<file path="src/rtl/instr_encoder_if.sv">
// Request/response bundle of the instruction encoder.
// Valid/ready: a request or a word transfers on a rising edge where valid && ready; valid must not depend on ready.
interface instr_encoder_if #(
  parameter int DEPTH = 4
) ();
  localparam int LW = $clog2(DEPTH) + 1;

  logic          flush;
  logic          in_valid;
  logic          in_ready;
  logic [2:0]    in_cls;
  logic [2:0]    in_sub;
  logic [4:0]    in_rs;
  logic [4:0]    in_rt;
  logic [4:0]    in_rd;
  logic [4:0]    in_shamt;
  logic [15:0]   in_imm;
  logic [25:0]   in_target;
  logic          out_valid;
  logic          out_ready;
  logic [31:0]   out_instr;
  logic [31:0]   out_addr;
  logic [LW-1:0] level;
  logic          err;

  modport master (
    output flush, in_valid, in_cls, in_sub, in_rs, in_rt, in_rd, in_shamt,
           in_imm, in_target, out_ready,
    input  in_ready, out_valid, out_instr, out_addr, level, err
  );

  modport slave (
    input  flush, in_valid, in_cls, in_sub, in_rs, in_rt, in_rd, in_shamt,
           in_imm, in_target, out_ready,
    output in_ready, out_valid, out_instr, out_addr, level, err
  );
endinterface

</file>
<file path="src/rtl/instr_encoder.sv">
// MIPS-subset instruction encoder: packs class/sub/field requests into 32-bit words, tags them with a
// running byte address and buffers them in a FIFO. Define ENC_ILLEGAL_CHK_EN to drop illegal requests and flag err.
module instr_encoder #(
  parameter int          DEPTH     = 4,
  parameter logic [31:0] BASE_ADDR = 32'h0000_0000
) (
  input  logic           clk,
  input  logic           rst_n,
  instr_encoder_if.slave bus
);
  localparam int AW = $clog2(DEPTH);
  localparam int LW = AW + 1;

  localparam logic [2:0] CLS_ALU   = 3'd0;
  localparam logic [2:0] CLS_LOG   = 3'd1;
  localparam logic [2:0] CLS_DAT   = 3'd2;
  localparam logic [2:0] CLS_CON   = 3'd3;
  localparam logic [2:0] CLS_UNCON = 3'd4;
  localparam logic [2:0] CLS_COMP  = 3'd5;

  typedef struct packed {
    logic [31:0] instr;
    logic [31:0] addr;
  } entry_t;

  entry_t        mem_q [DEPTH];
  logic [AW-1:0] wr_ptr_q, rd_ptr_q;
  logic [LW-1:0] level_q;
  logic [31:0]   addr_q;

  logic [5:0]    funct, opcode;
  logic          enc_legal;
  logic [31:0]   enc_word;
  logic          in_ready, accept, push, pop, clear;

  assign in_ready = level_q < LW'(DEPTH);
  assign clear    = !rst_n || bus.flush;
  assign accept   = bus.in_valid && in_ready && !bus.flush;
  assign pop      = (level_q != '0) && bus.out_ready;

`ifdef ENC_ILLEGAL_CHK_EN
  logic err_q;
  assign push    = accept && enc_legal;
  assign bus.err = err_q;

  always_ff @(posedge clk) begin
    if (clear) begin
      err_q <= 1'b0;
    end else if (accept && !enc_legal) begin
      err_q <= 1'b1;
    end
  end
`else
  assign push    = accept;
  assign bus.err = 1'b0;
`endif

  always_comb begin
    funct     = '0;
    opcode    = '0;
    enc_legal = 1'b1;
    enc_word  = '0;
    case (bus.in_cls)
      CLS_ALU: begin
        case (bus.in_sub)
          3'd0:    funct = 6'b100000;
          3'd1:    funct = 6'b100010;
          3'd2:    funct = 6'b100001;
          3'd3:    funct = 6'b100011;
          3'd4:    funct = 6'b001000;
          3'd6:    funct = 6'b001001;
          default: enc_legal = 1'b0;
        endcase
      end
      CLS_LOG: begin
        case (bus.in_sub)
          3'd0:    funct = 6'b100100;
          3'd1:    funct = 6'b100101;
          3'd2:    funct = 6'b001100;
          3'd3:    funct = 6'b001101;
          3'd4:    funct = 6'b000000;
          3'd5:    funct = 6'b000010;
          default: enc_legal = 1'b0;
        endcase
      end
      CLS_COMP: begin
        case (bus.in_sub)
          3'd0:    funct = 6'b101010;
          3'd1:    funct = 6'b001010;
          default: enc_legal = 1'b0;
        endcase
      end
      CLS_DAT: begin
        case (bus.in_sub)
          3'd0:    opcode = 6'b100011;
          3'd1:    opcode = 6'b101011;
          default: enc_legal = 1'b0;
        endcase
      end
      CLS_CON: begin
        case (bus.in_sub)
          3'd0:    opcode = 6'b000100;
          3'd1:    opcode = 6'b000101;
          3'd2:    opcode = 6'b000111;
          3'd3:    opcode = 6'b011000;
          3'd4:    opcode = 6'b011001;
          3'd5:    opcode = 6'b010101;
          default: enc_legal = 1'b0;
        endcase
      end
      CLS_UNCON: begin
        case (bus.in_sub)
          3'd0:    opcode = 6'b000010;
          3'd1:    opcode = 6'b001000;
          3'd2:    opcode = 6'b000011;
          default: enc_legal = 1'b0;
        endcase
      end
      default: enc_legal = 1'b0;
    endcase

    case (bus.in_cls)
      CLS_ALU, CLS_LOG, CLS_COMP:
        enc_word = {6'b000000, bus.in_rs, bus.in_rt, bus.in_rd, bus.in_shamt, funct};
      CLS_DAT, CLS_CON:
        enc_word = {opcode, bus.in_rs, bus.in_rt, bus.in_imm};
      CLS_UNCON:
        enc_word = (bus.in_sub == 3'd1) ? {opcode, bus.in_rs, 21'd0} : {opcode, bus.in_target};
      default: enc_word = '0;
    endcase
    // Illegal requests that still reach the FIFO carry an all-zero word.
    if (!enc_legal) enc_word = '0;
  end

  always_ff @(posedge clk) begin
    if (clear) begin
      wr_ptr_q <= '0;
      rd_ptr_q <= '0;
      level_q  <= '0;
      addr_q   <= BASE_ADDR;
    end else begin
      if (push) begin
        wr_ptr_q <= wr_ptr_q + AW'(1);
        addr_q   <= addr_q + 32'd4;
      end
      if (pop) rd_ptr_q <= rd_ptr_q + AW'(1);
      level_q <= level_q + LW'(push) - LW'(pop);
    end
  end

  // Storage is zeroed only by reset so the head reads 0 out of reset; a flush leaves stale data behind.
  always_ff @(posedge clk) begin
    if (!rst_n) begin
      for (int i = 0; i < DEPTH; i++) mem_q[i] <= '0;
    end else if (push) begin
      mem_q[wr_ptr_q] <= {enc_word, addr_q};
    end
  end

  assign bus.in_ready  = in_ready;
  assign bus.out_valid = (level_q != '0);
  assign bus.out_instr = mem_q[rd_ptr_q].instr;
  assign bus.out_addr  = mem_q[rd_ptr_q].addr;
  assign bus.level     = level_q;
endmodule

</file>
<file path="src/flat_wrapper.sv">
// flat-port wrapper written by rule: the top's interface ports become plain ports
module instr_encoder_flat 
#(
  parameter int          DEPTH     = 4,
  parameter logic [31:0] BASE_ADDR = 32'h0000_0000
)
  (clk, rst_n, bus_flush, bus_in_valid, bus_in_cls, bus_in_sub, bus_in_rs, bus_in_rt, bus_in_rd, bus_in_shamt, bus_in_imm, bus_in_target, bus_out_ready, bus_in_ready, bus_out_valid, bus_out_instr, bus_out_addr, bus_level, bus_err);
  instr_encoder_if #(.DEPTH(DEPTH)) bus_i ();
  input  logic clk;
  input  logic rst_n;
  input wire logic [$bits(bus_i.flush)-1:0] bus_flush;
  input wire logic [$bits(bus_i.in_valid)-1:0] bus_in_valid;
  input wire logic [$bits(bus_i.in_cls)-1:0] bus_in_cls;
  input wire logic [$bits(bus_i.in_sub)-1:0] bus_in_sub;
  input wire logic [$bits(bus_i.in_rs)-1:0] bus_in_rs;
  input wire logic [$bits(bus_i.in_rt)-1:0] bus_in_rt;
  input wire logic [$bits(bus_i.in_rd)-1:0] bus_in_rd;
  input wire logic [$bits(bus_i.in_shamt)-1:0] bus_in_shamt;
  input wire logic [$bits(bus_i.in_imm)-1:0] bus_in_imm;
  input wire logic [$bits(bus_i.in_target)-1:0] bus_in_target;
  input wire logic [$bits(bus_i.out_ready)-1:0] bus_out_ready;
  output wire logic [$bits(bus_i.in_ready)-1:0] bus_in_ready;
  output wire logic [$bits(bus_i.out_valid)-1:0] bus_out_valid;
  output wire logic [$bits(bus_i.out_instr)-1:0] bus_out_instr;
  output wire logic [$bits(bus_i.out_addr)-1:0] bus_out_addr;
  output wire logic [$bits(bus_i.level)-1:0] bus_level;
  output wire logic [$bits(bus_i.err)-1:0] bus_err;
  assign bus_i.flush = bus_flush;
  assign bus_i.in_valid = bus_in_valid;
  assign bus_i.in_cls = bus_in_cls;
  assign bus_i.in_sub = bus_in_sub;
  assign bus_i.in_rs = bus_in_rs;
  assign bus_i.in_rt = bus_in_rt;
  assign bus_i.in_rd = bus_in_rd;
  assign bus_i.in_shamt = bus_in_shamt;
  assign bus_i.in_imm = bus_in_imm;
  assign bus_i.in_target = bus_in_target;
  assign bus_i.out_ready = bus_out_ready;
  assign bus_in_ready = bus_i.in_ready;
  assign bus_out_valid = bus_i.out_valid;
  assign bus_out_instr = bus_i.out_instr;
  assign bus_out_addr = bus_i.out_addr;
  assign bus_level = bus_i.level;
  assign bus_err = bus_i.err;
  instr_encoder #(.DEPTH(DEPTH), .BASE_ADDR(BASE_ADDR)) u_core (.clk(clk), .rst_n(rst_n), .bus(bus_i));
endmodule
</file>
<file path="config.mk">
export PLATFORM = ihp-sg13g2
export DESIGN_NAME = instr_encoder_flat
export DESIGN_NICKNAME = d
export VERILOG_FILES = /design/src/rtl/instr_encoder_if.sv /design/src/rtl/instr_encoder.sv /design/src/flat_wrapper.sv
export SDC_FILE = /design/constraint.sdc
export NUM_CORES = 1
export LEC_CHECK = 0
export BUFFER_PORTS_ARGS = -buffer_cell sg13g2_buf_2
export CORE_MARGIN = 20
export CORE_UTILIZATION = 45
export DETAILED_ROUTE_END_ITERATION = 10
export PLACE_DENSITY = 0.66
export SETUP_SLACK_MARGIN = 0.3
export SYNTH_ARGS = -nofsm -noshare
export SYNTH_HDL_FRONTEND = slang
export SYNTH_SLANG_ARGS = --single-unit
</file>
<file path="constraint.sdc">
create_clock -name clk -period 2.55 [get_ports clk]
set_clock_uncertainty 0.05 [all_clocks]
set_input_delay 0.255 -clock clk [delete_from_list [all_inputs] [get_ports clk]]
set_output_delay 0.255 -clock clk [all_outputs]
set_load 0.01 [all_outputs]
</file>
* After elaboration in Yosys (flattened, before gate mapping)
Memories as Yosys holds them, arrays and structs flattened. A register that Yosys moved wholly into a read port is not among the register bits. Index checks and enable logic that the tools add are counted.
Storage, ports and cells: bits in registers 39, RAM bits 256, input port bits 73, output and inout port bits 70, word-level logic and storage cells 65, memories kept 1
Memories:
- u_core.mem_q | depth 4, width 64, rd ports 1, clocked after Yosys merged registers in 1, write ports 4, line instr_encoder.sv:26 | entry_t mem_q [DEPTH];
Operators by class: add/sub/neg operators 5, magnitude comparators 1, equality and inequality tests 11, muxes and demuxes 25, reduce and logical (&&, ||, !) cells 18
Operators with widths (count):
- 32-bit one-hot mux with 3 select lines | 1
- 64-bit 2-to-1 mux | 1
- 64-bit OR reduction | 1
- 6-bit one-hot mux with 3 select lines | 2
- 6-bit one-hot mux with 6 select lines | 1
- 32-bit by 3-bit adder with 32-bit output (second input constant) | 1
- 32-bit 2-to-1 mux | 1
- 5-bit one-hot mux with 6 select lines | 1
- 6-bit one-hot mux with 5 select lines | 1
- 26-bit 2-to-1 mux | 1
- 6-bit one-hot mux with 2 select lines | 2
- 3-bit equality test (second input constant) | 5
- 3-bit by 2-bit equality test with 1-bit output (second input constant) | 4
- 4-bit one-hot mux with 3 select lines | 1
- 6-bit OR reduction | 2
- 1-bit 2-to-1 mux | 9
- 2-bit OR reduction | 4
- 3-bit by 1-bit equality test with 1-bit output (second input constant) | 2
- 3-bit logical NOT | 2
- 2-bit 2-to-1 mux | 3
- 3-bit OR reduction | 2
- 2-bit by 1-bit adder with 2-bit output (second input constant) | 2
- 1-bit one-hot mux with 4 select lines | 1
- 3-bit by 1-bit adder with 3-bit output | 1
- other kinds (6) | 9

* Logic depth before layout (Yosys ltp)
Gate-level depths: netlist of the first run.
word-level depth 8, mapped depth 10, mapped depth without buffers 5

* Worst setup path before layout of the first run
OpenSTA, ideal clock, no wires.
kind input to register, start input bus_in_valid, end register u_core.addr_q[31], library setup time 0.126 ns, data arrival time 1.172 ns, required time 2.374 ns, setup slack 1.202 ns, stages 7, path buffers 2, cell sequence nand2b_1 buf_2 nor4_2 nand4_1 buf_2 or3_1 a21oi_1
On the way: word-level cells in the longest chain between the ends 2
Ends and longest elaborated chain:
- start: declaration | line flat_wrapper.sv:12 | input wire logic [$bits(bus_i.in_valid)-1:0] bus_in_valid;
- 1-bit logical AND (2 in a row) | line instr_encoder.sv:38 | assign accept = bus.in_valid && in_ready && !bus.flush;
- end signal: assignment | line instr_encoder.sv:144 | addr_q <= addr_q + 32'd4;
- end: declaration | line instr_encoder.sv:29 | logic [31:0] addr_q;
Every way passes these cells. A chain may end at the register's enable or synchronous reset.

==> run summary, run 1 <==
The run finished with clean final reports. The minimum setup slack in the final design came out at 0.568 ns. Summed over all instances, the cell type with the most area after synthesis is dfrbpq_1.

The area growth from synthesis to layout came out at 22.3%. The count of buffers inserted at the top-level ports came out at 139. Of all nets on the critical path, the largest fanout is 8.

The worst path required time came out at 2.25 ns. The full die area came out at 74,500 um^2. The fraction of power spent switching nets is 15.0%.

The post-detailed-route DRC marker count is 0. The distinct cell type count of the synthesized netlist is 33. In this run the vertical extent of the chip is 273 um. After detailed placement, the design holds a cell count of 1,705. The relative contribution of sequential cells to total power came out at 59.4%. The number of pins with negative max-slew slack in the final report came out at 0. In this run the worst hold path is classified as input port to flop. In this run, CTS created clock tree buffers numbering 45. The pin slew with the least headroom to its limit is roughly 0.57 ns. The cell-internal power came out at between 8 and 9 mW. TritonCTS built the clock tree. The shortest clock period the worst path allows after layout came out at around 2 ns. The pin count of the biggest net entering global routing is 9. The tree built by TritonCTS fans out to 287 sinks.

The share of cells above drive strength 1 came out at 11.3%. The total wirelength of the detailed-routed design came out at 49,200 um. The routed length per placed instance is around 28 um. The max-fanout violation count came out at 0. The hold buffer count at CTS came out at 0. The average size of a mapped cell is approximately 19 um^2. Metal2 is the most crowded layer.

The clock transition at the registers of the reported paths came out at 0.03 ns. The area of the placeable core came out at 52,800 um^2. Setup violations remaining at the end of the flow were counted as 0.

The signal on the critical path passes through buf_2 > buf_1 > mux4_1 > buf_2. Clock latency on the worst-skew pair, taken at its later pin, is 0.30 ns. The congestion estimate from routability-driven global placement came to between 0.4 and 0.5.

The setup path with the least slack is of type flop to output port. In the synthesized netlist, the number of instances is 1,259. The part of the power in combinational logic is 3.3%.

The portion of the post-synthesis area used by sequential elements came out at 57.6%. The pre-CTS setup slack came out at 0.662 ns. The post-layout instance count excluding filler cells is 1,755. The first detailed-routing pass ran for 4 iterations. For this design the static power due to leakage is 1600 nW.

The H-tree depth reported by CTS came out at 3. The number of antenna violations at the first check in global routing is 0. The width of the die is 273 um. The worst setup path is captured at an output port. The detailed placer's ending HPWL is 38,300 um. In the global route stage, Metal4 resource usage came out at less than 1%. The number of cell rows came out at 60. The element type at the critical path start is a flop. The sum of overflow across all layers after global routing came out at 0. The relative slew slack is just under 80%. The number of nets in the finished design came out at 1,825. For this design the ratio of total power to cell area is 345 nW/um^2. The number of post-CTS setup repair buffers came out at 0. The number of gates resized after CTS was 0. The arrival time at the worst endpoint came out at 1.68 ns.

For this configuration, the core starts out at a cell density of 46.3%. The number of inserted diodes came out at 0. The Metal3 global-route usage is 13.3%. The max-cap violation count is 0. Counting stages on the worst path, the most repeated cell is buf_2.

The maximum clock rate came out at 0.504 GHz. Using the TritonRoute via totals, the vias-per-cell ratio works out to 5.81. Leaving out fill and tap cells, the most frequent cells in the layout are dfrbpq_1 (287), tiehi (287), o21ai_1 (226).

Setup repair after global routing left no endpoint under its margin. 143 I/O pins were placed. The combined area of all synthesized cells came out at approximately 24,000 um^2.

On the worst path, the slowest cell contributes a delay of 0.39 ns. The final cycle utilization of the critical path is 77.7%. By area the synthesized netlist is led by dfrbpq_1 (58%), mux4_1 (9.7%), o21ai_1 (8.4%).

The synthesis-stage register bit count came out at 287. The warning count from the yosys run is 1. The tapcell count is 0.

The net load switching power is roughly 1.5 mW. The fraction of post-synthesis cell area in the top cell type by area is 57.6%. IR analysis of the VDD net gives a maximum drop of a little under 8 mV. The global routing Metal2 resource utilization came out at 21.6%. Counting along the longest clock path gives a buffer depth of 3. The clock group share of total power came out at 37.3%.

The via count of the first global-routing pass came out at 10,600. The number of nets still failing antenna checks after routing is 0. The number of vias in the routed layout came out at 10,200. On the critical path, the stage with the largest delay is an instance of dfrbpq_1. The number of hold violations in the final report came out at 0. Global routing used approximately 8.5% of the available tracks across all layers. The first-pass GRT wire length is about 75,000 um. The length of routed wiring on Metal2 is 26,800 um.

The total Metal4 wirelength after detailed routing is 1040 um. The iteration-0 DRC count of the detailed router came out at 448. The aggregate negative setup slack is 0 ns. The root buffer cell chosen for the clock tree is buf_8. Wire segments on Metal3 add up to 21,400 um in the final route.
synthesized netlist by cell type:
library cell	n
nor4_1	2
a21oi_1	13
o21ai_1	226
and4_1	1
nor2_2	1
a221oi_1	16
or3_1	7
nor4_2	1
or2_1	6
nand2b_1	15
nor3_1	10
and2_1	18
xnor2_1	28
tiehi	1
mux2_1	2
mux4_1	62
nor2_1	48
and3_1	1
nor2b_1	7
buf_4	3
buf_2	25
a21o_1	4
nand4_1	11
tielo	1
inv_1	70
nand3b_1	1
a22oi_1	46
buf_1	86
nand2_1	135
xor2_1	3
nand3_1	120
buf_8	2
dfrbpq_1	287
final timing paths:
path | startpoint | to | slack, ns | cells after the start
worst min register to register | u_core.mem_q[2][47]$_SDFFCE_PN0P_ | u_core.mem_q[2][47]$_SDFFCE_PN0P_ | 0.23 | 2
worst max-delay path | flop | bus_out_instr[4] | 0.57 | 4
worst max register to register | u_core.bus.level[2]$_SDFF_PP0_ | u_core.mem_q[0][57]$_SDFFCE_PN0P_ | 0.71 | 6
worst min-delay path | rst_n | u_core.mem_q[0][2]$_SDFFCE_PN0P_ | 0.13 | 3
cell families (layout without fill, tap and decap cells):
| kind of cell | after synthesis | after routing | synth area share (%) |
|---|---|---|---|
| simple gates | 384 | 384 | 13.2 |
| compound gates | 305 | 305 | 12.1 |
| flops | 287 | 287 | 57.6 |
| buf+inv | 186 | 394 | 5.42 |
| mux | 64 | 64 | 9.82 |
| xor+xnor | 31 | 31 | 1.84 |
| other cells | 2 | 290 | 0.0594 |
area by class of cell:
class	instances	area [um^2]
sequential	287	14100
fill	2783	22900
multi-input combinational	784	9030
clock buffer	49	2030
tie	290	2100
timing repair buffer	274	2280
clock inverter	1	5.44
inverter	70	381
per-layer routing:
metal   vias up  share of wire [%]
Metal3      130                 44
Metal2     4644                 54
Metal4        0                2.1
Metal5        -                  0
Metal1     5426                  -
sequential cells by signal, indices dropped and copies added, names as in the netlist, named ones only:
name / flops
u_core.mem_q: 248
u_core.rd_ptr_q: 2
u_core.addr_q: 30
u_core.bus.level: 3
u_core.wr_ptr_q: 2
worst max-delay path: cells and delay by family (launching register included):
kind,cells,cell delay [ns]
flops,1,0.39
mux,1,0.33
buf+inv,3,0.66
power groups by stage:
stage	clock, mW	sequential, mW	combinational [mW]
CTS	3.88	6.13	0.330
floorplan	0	6.18	0.215
detailed placement	0	6.18	0.329
global route	4.03	6.13	0.374
finish	3.85	6.13	0.339
global placement	0	6.18	0.327
stage by stage:
stage	utilization, %	total power, mW	hold slack [ns]	cell area [um^2]
floorplan	-	6.39	0.212	26500
global placement	52.7	6.51	0.221	27800
detailed placement	52.7	6.51	0.227	27800
CTS	56.6	10.3	0.101	29900
global route	56.6	10.5	0.113	29900
finish	56.6	10.3	0.130	29900
(Power assumes the default switching activity.)
==> run 2: changes to the inputs <==
PLACE_DENSITY = 0.69   (was 0.66)
clock period = 1.8 ns   (was 2.55 ns; I/O delays follow)
==> run summary, run 2 (same netlist as run 1, synthesis figures left out) <==
The flow ran to the end, and the final reports show no timing, DRC or antenna violations. The flip-flop count of the largest register after layout came to 248 (unchanged). The number of nets in the finished design came out at 1,872 (+2.6%). The clock transition at the registers of the reported paths came out at 0.03 ns (about the same). The hold buffer count at CTS is 0 (unchanged). The worst-path maximum fanout is 8 (unchanged). The number of clock buffers inserted by TritonCTS is 45 (unchanged). The maximum clock rate is 0.696 GHz. The arrival time at the worst endpoint is 1.21 ns (-0.47 ns).

STA classifies the critical path endpoint as an output port. The signal on the critical path passes through buf_8 > buf_8 > buf_2 > mux4_1 > buf_2. The tree is rooted in a buf_8. The worst setup path is launched from a flop.

The post-detailed-route DRC marker count came out at 0 (unchanged). The aggregate negative setup slack came out at 0 ns (unchanged). The largest vdd supply drop is 11.2 mV (+46%). The length of routed wiring on Metal2 came to 26,500 um (-1.1%). The stage delay of the slowest cell on the critical path came out at 0.25 ns (-0.14 ns).

The via count normalized by instance count came out at 5.88 (+1.2%). The path class of the tightest hold or removal check is input port to flop. The total Metal4 wirelength after detailed routing came out at 882 um (-16%). The first-pass detailed-route iteration total came to 4 (unchanged). The share of cells above drive strength 1 came out at 15.3% (+4.0 points). The full die area came out at 74,500 um^2 (unchanged). The pin count of the biggest net entering global routing came to 9 (unchanged). The fill cell total of the finished layout is 2,716 (-2.4%). The area of the placeable core is 52,800 um^2 (unchanged).

After layout, the minimum clock period comes to 1.44 ns. The routed length per placed instance is 27.5 um (-1.8%). The detailed placer's ending HPWL is 38,400 um (+0.33%).

The via count of the first global-routing pass is 10,800 (+1.9%). The clock insertion delay at the later pin of the skew report came out at 0.31 ns (about the same). The maximum buffer depth of the clock tree is 3 (unchanged). The wire length on Metal3 is 22,300 um (+3.8%). The number of nets still failing antenna checks after routing came out at 0 (unchanged). The pin slew with the least headroom to its limit is 0.445 ns (-0.125 ns). The pre-CTS setup slack is 0.0834 ns (-0.578 ns). The count of buffers inserted at the top-level ports came out at 139 (unchanged).

Counting flops per register, the top entry is u_core.mem_q. The final cycle utilization of the critical path is 79.8%. The total wirelength of the detailed-routed design is 49,600 um (+0.79%). The sum of overflow across all layers after global routing came to 0 (unchanged). The sequential cell area came out at 14,100 um^2 (about the same). Setup repair after global routing could not meet its margin everywhere. The TritonCTS clock tree is built. The tapcell count is 0 (unchanged). The H-tree depth reported by CTS is 3 (unchanged).

The minimum setup slack in the final design came out at 0.363 ns (-0.205 ns). The first-pass GRT wire length is 75,900 um (+0.83%). The total I/O pin count came out at 143 (unchanged). The areal power density over the cells came out at 479 nW/um^2 (+39%).

The critical path's top delay family is buffers and inverters. The relative slew slack is 82.3% (+5.0 points). The library cell used most frequently in the layout, excluding fill and tap cells, is tiehi.

The number of hold violations in the final report came out at 0 (unchanged). The clock sink count is 287 (unchanged). The max-cap violation count was 0 (unchanged). The vertical die dimension is 273 um (unchanged). The slowest stage of the critical path is the mux4_1 cell. The initial standard-cell utilization of the core came to 46.3% (unchanged).

The global-route usage over all layers is 8.58% (+0.050 points). The leakage power is 1570 nW (-1.6%). The critical path buffer and inverter count came out at 4 (+1).

The area growth from synthesis to layout came out at 25.5%. The number of vias in the routed layout is 10,600 (+3.9%). The iteration-0 DRC count of the detailed router came out at 442 (-1.3%).

The worst path required time is 1.57 ns (-0.68 ns). The total power after layout is 14.7 mW (+42%). The max-fanout violation count came out at 0 (unchanged). The routability-driven placement congestion ratio came out at 0.488 (+2.1%).

The final setup violation count came out at 0 (unchanged). The number of inserted diodes is 0 (unchanged). The area of combinational cells with multiple inputs is 9100 um^2 (+0.74%). The number of antenna violations at the first check in global routing is 0 (unchanged). The top cell types in the final layout, fill and taps aside, are tiehi (287), dfrbpq_1 (282), o21ai_1 (226). The critical path is of the flop to output port type. The number of cell rows is 60 (unchanged). The fraction of the core area covered by cells at the end of the flow is 58.1% (+1.5 points). The number of pins with negative max-slew slack in the final report came out at 0 (unchanged). After detailed routing, no signal wire sits above Metal5. The width of the die came out at 273 um (unchanged).
run 2: changes by cell type in the layout (fill, tap and decap cells not counted), moves of 2 or more:
cell / change
nand2_1: -2
dfrbpq_2: +5
buf_4: +8
nor3_2: +2
nand2b_2: +3
nand2b_1: -3
nor2_1: -2
buf_8: +14
buf_2: +36
nor3_1: -2
dfrbpq_1: -5
buf_1: -11
nor2_2: +2
nand2_2: +2
run 2: worst paths after layout:
path	start	cells past startpoint	end	slack, ns
worst max-delay path	flop	5	bus_out_instr[21]	0.36
worst min register to register	u_core.mem_q[3][43]$_DFFE_PP_	2	u_core.mem_q[3][43]$_DFFE_PP_	0.23
worst min-delay path	bus_out_ready	4	u_core.rd_ptr_q[1]$_SDFFE_PP0P_	0.12
worst max register to register	u_core.bus.level[2]$_SDFF_PP0_	7	u_core.mem_q[0][20]$_SDFFCE_PN0P_	0.39
run 2: metrics by stage:
| stage | hold WS (ns) | cell area (um^2) | cells |
|---|---|---|---|
| 2_1_floorplan | 0.212 | 26500 | 1547 |
| 3_3_place_gp | 0.220 | 28200 | 1729 |
| 3_5_place_dp | 0.226 | 28200 | 1729 |
| 4_1_cts | 0.102 | 30400 | 1787 |
| 5_1_grt | 0.126 | 30700 | 1802 |
| 6_report | 0.123 | 30700 | 1802 |
run 2: final cells by class:
type	instances	area share, %
Sequential cell	287	45.9
Multi-Input combinational cell	784	29.7
Timing Repair Buffer	321	9.68
Tie cell	290	6.87
Clock buffer	49	6.61
Inverter	70	1.24
Clock inverter	1	0.0178
run 2: worst register-to-register path, stage by stage, from the launching register on:
cell	delay, ns
dfrbpq_1	0.20
nand2b_2	0.14
buf_4	0.11
nor3_1	0.17
nand2_1	0.14
buf_1	0.18
buf_2	0.15
o21ai_1	0.14
run 2: routing by layer:
metal   track usage, %  vias to the layer above
Metal1               -                     5536
Metal2            21.2                     4897
Metal5               0                        -
Metal4               0                        3
Metal3            13.8                      166
run 2: what timing repair did:
action / in CTS / in global routing
gates resized for setup: 25 / 36
setup buffers: 8 / 15
pin swaps: 1 / 8
setup endpoints to repair: 140 / 238
run 2: power by group:
group | switching, mW | total [mW] | internal [mW]
Sequential | 0.0107 | 8.68 | 8.67
Clock | 1.91 | 5.50 | 3.58
Combinational | 0.325 | 0.501 | 0.176
==> run 3: changes to the inputs <==
ABC_AREA = 1   (was default)
clock period = 1.2 ns   (was 1.8 ns; I/O delays follow)
==> run summary, run 3 <==
By area, the combinational part of the netlist is dominated by compound AO/OA/AOI/OAI gates. The number of nets still failing antenna checks after routing came to 0 (unchanged). The count of buffers inserted at the top-level ports came out at 139 (unchanged). Counting instances in the post-synthesis netlist gives the leading cell types as nand2_1 (401), dfrbpq_1 (287), o21ai_1 (240), a21oi_1 (167), buf_1 (111). The width of the die is 273 um (about the same). Yosys instantiated no cell more often than nand2_1.

The worst min-delay path startpoint is bus_out_ready. The flip-flop count of the largest register after layout came out at 248 (unchanged). The part of the power in combinational logic is 4.7% (+1.3 points). The startpoint identified for the worst register-to-register timing path is u_core.addr_q[3]$_SDFFE_PP0P_. The tapcell count is 0 (unchanged).

The detailed placer's ending HPWL came out at 43,100 um (+12%). The leakage power is 1340 nW (-15%). The number of nets in the finished design is 2,353 (+26%). The xor and xnor fraction of the mapped netlist area came out at 0.0594% (-1.8 points). The post-detailed-route DRC marker count came out at 0 (unchanged). The length of routed wiring on Metal2 came out at 31,400 um (+19%).

The number of vias in the routed layout is 12,900 (+21%). The total Metal4 wirelength after detailed routing came out at 1620 um (+83%). The clock transition at the registers of the reported paths is 0.02 ns (about the same). The number of antenna violations at the first check in global routing was 0 (unchanged). The maximum clock rate came out at 0.539 GHz. The sum of overflow across all layers after global routing came out at 0 (unchanged). The tightest min-delay check is of the input port to flop type. The critical path buffer and inverter count is 1 (-3). Of all cell types, the one taking the most synthesized area is dfrbpq_1. The via count normalized by instance count is 5.64 (-4.2%). The iteration-0 DRC count of the detailed router is 613 (+39%). TritonCTS built the clock tree. The area growth from synthesis to layout came out at 48.8%. The area of the placeable core came out at 52,800 um^2 (unchanged).

The max-cap violation count is 0 (unchanged). The run finished, with violations left. The full die area is 74,600 um^2 (about the same). The checks that failed: setup timing.

The max-fanout violation count came out at 0 (unchanged). The initial standard-cell utilization of the core is 46.3% (about the same). The relative slew slack is 91.4% (+9.1 points). In this design, the largest share of critical-path delay is due to simple AND/OR/NAND/NOR gates. The largest vdd supply drop is 53.2 mV (+370%). The relative contribution of sequential cells to total power came out at 58.6% (-0.5 points).

Among all stages on the critical path, the largest delay is contributed by dfrbpq_1. The stage delay of the slowest cell on the critical path was 0.19 ns (-0.06 ns). The routability-driven placement congestion ratio came out at 0.499 (+2.3%). The number of cell rows came out at 60 (unchanged). The total wirelength of the detailed-routed design is 59,000 um (+19%). The sequential cell area came out at 14,100 um^2 (about the same).

The pre-CTS setup slack is -0.591 ns (-0.674 ns). The clock sink count is 287 (unchanged). The distinct cell type count of the synthesized netlist is 24 (-27%). The final setup violation count came to 337 (+337). The number of pins with negative max-slew slack in the final report came out at 0 (unchanged).

The number of hold violations in the final report came out at 0 (unchanged). The count of mapped cells out of synthesis is 1,558 (+24%). The vertical die dimension is 273 um (about the same).

The areal power density over the cells came out at 614 nW/um^2 (+28%). The total I/O pin count is 143 (unchanged). The critical path starts at u_core.addr_q[3]$_SDFFE_PP0P_.

The type of the worst setup path is flop to flop. The critical path goes through nand3_1 > nor3_2 > nand4_1 > nor3_2 > nand4_1 > nor3_2 > nand4_1 > buf_2 > nor3_2 > nand3_1 > nand2_1 > nor2b_1. For this run, the leading register cell type out of synthesis is dfrbpq_1. The synthesis-stage register bit count is 287 (unchanged).

The fraction of power spent switching nets came out at 15.4% (+0.054 points). The clock group share of total power is 36.8% (-0.6 points). The pin count of the biggest net entering global routing came out at 9 (unchanged). The arrival time at the worst endpoint came to 1.99 ns (+0.78 ns). The maximum buffer depth of the clock tree is 3 (unchanged). The complex-gate fraction of the synthesized area came out at 19.1% (+7.0 points). The combined area of all synthesized cells is 24,400 um^2 (about the same). Setup repair after global routing could not meet its margin everywhere. The number of inserted diodes is 0 (unchanged). The multiplexer share of the synthesized area came out at 0% (-9.8 points). The average size of a mapped cell came to 15.7 um^2 (-19%).

The post-synthesis simple-gate area fraction came to 18.1% (+4.9 points). STA classifies the critical path endpoint as a flop. The share of cells above drive strength 1 is 30.9% (+16 points). The top cell types in the final layout, fill and taps aside, are tiehi (287), dfrbpq_1 (279), nand2_1 (257). The clock insertion delay at the later pin of the skew report is 0.30 ns (about the same). Counting stages on the worst path, the most repeated cell is nor3_2. The fill cell total of the finished layout is 2,352 (-13%). Yosys attributes the largest share of cell area to dfrbpq_1 (58%), nand2_1 (12%), o21ai_1 (8.9%). The final cycle utilization of the critical path came out at 155%. Counting flops per register, the top entry is u_core.mem_q. The worst-path maximum fanout came to 3 (-5). The area of combinational cells with multiple inputs is 10,300 um^2 (+13%). The minimum setup slack in the final design is -0.654 ns (-1.02 ns).

The warning count from the yosys run is 1 (unchanged). The element type at the critical path start is a flop. The pin slew with the least headroom to its limit is 0.217 ns (-0.228 ns).

The library cell used as clock root buffer is buf_8. The via count of the first global-routing pass came out at 13,200 (+23%). The fraction of post-synthesis cell area in the top cell type by area came out at 57.5% (about the same). The commonest non-fill, non-tap cell in the layout is tiehi. The portion of the post-synthesis area used by sequential elements was 57.5% (about the same).

The first-pass GRT wire length came out at 89,700 um (+18%). The number of instances in the placed design is 2,184 (+26%). The net load switching power is 3.43 mW (+53%). The H-tree depth reported by CTS is 3 (unchanged).

The wire length on Metal3 is 26,000 um (+17%). The post-layout instance count excluding filler cells came out at 2,283 (+27%). The routed length per placed instance came out at 25.8 um (-6.2%). The worst path required time is 1.33 ns (-0.24 ns). The number of clock buffers inserted by TritonCTS came to 45 (unchanged).

The shortest clock period the worst path allows after layout is 1.85 ns. The cell-internal power came out at 18.9 mW (+52%). The global-route usage over all layers is 10.1% (+1.5 points).

The first-pass detailed-route iteration total is 5 (+1).
run 3: cell count changes after synthesis, sizes merged, moves of 28 or more:
cell	previous run	this run
a22oi	46	88
nand2	135	401
a21oi	13	167
nor2	49	82
nand3	120	11
nor3	10	47
xnor2	28	0
mux4	62	0
run 3: routing by layer:
| layer | vias up | GRT usage [%] | share of wire (%) |
|---|---|---|---|
| Metal5 | - | 0 | 0 |
| Metal4 | 0 | 0.151 | 2.7 |
| Metal1 | 6656 | - | - |
| Metal3 | 286 | 16.2 | 44 |
| Metal2 | 5925 | 24.7 | 53 |
run 3: path summary, 6_finish.rpt:
kind	depth (start not counted)	slack (ns)	to
max	12	-0.65	u_core.addr_q[31]$_SDFFE_PP0P_
min	4	0.05	u_core.bus.level[0]$_SDFF_PP0_
max reg2reg	12	-0.65	u_core.addr_q[31]$_SDFFE_PP0P_
min reg2reg	2	0.24	u_core.mem_q[0][42]$_SDFFCE_PN0P_
run 3: layout make-up:
class,count,share of cell area (%)
inverters,84,1.47
repair buffers,498,20.2
tie cells,290,5.79
multi-input cells,1074,28.3
clock inverters,1,0.0150
clock buffers,49,5.57
flip-flops and latches,287,38.7
run 3: timing repair:
item	CTS	global route
pin swaps	63	59
gates resized for setup	308	120
endpoints found under the setup margin	351	352
hold buffers	0	0
setup buffers	28	21
run 3: power by group through the flow:
stage                     combinational [mW]  sequential, mW  clock (mW)
after global placement                 0.829            13.2           0
after floorplan                        0.500            13.2           0
final                                   1.04            13.1        8.21
after detailed placement               0.842            13.2           0
after global routing                    1.13            13.1        8.58
after CTS                              0.948            13.1        8.24
run 3: stage by stage:
| stage | cell area, um^2 | hold slack (ns) | TNS [ns] | total power [mW] | utilization (%) |
|---|---|---|---|---|---|
| 4_1_cts | 35400 | 0.0156 | -32.63 | 22.3 | 67.0 |
| 3_3_place_gp | 31000 | 0.227 | -41.51 | 14.0 | 58.7 |
| 5_1_grt | 36400 | 0.0221 | -83.35 | 22.8 | 68.9 |
| 3_5_place_dp | 31000 | 0.230 | -48.04 | 14.0 | 58.7 |
| 2_1_floorplan | 27700 | 0.214 | -6.15 | 13.7 | - |
| 6_report | 36400 | 0.0469 | -49.50 | 22.3 | 68.9 |
run 3: kinds of logic (layout without fill, tap and decap cells):
logic type	count (synthesis)	after routing
buf+inv	195	632
compound gates	496	496
simple gates	577	577
xor+xnor	1	1
other cells	2	290
flops	287	287
run 3: worst min-delay path, stage by stage:
cell     delay [ns]
buf_2          0.06
o21ai_1        0.08
nor2_1         0.07
nor3_1         0.04
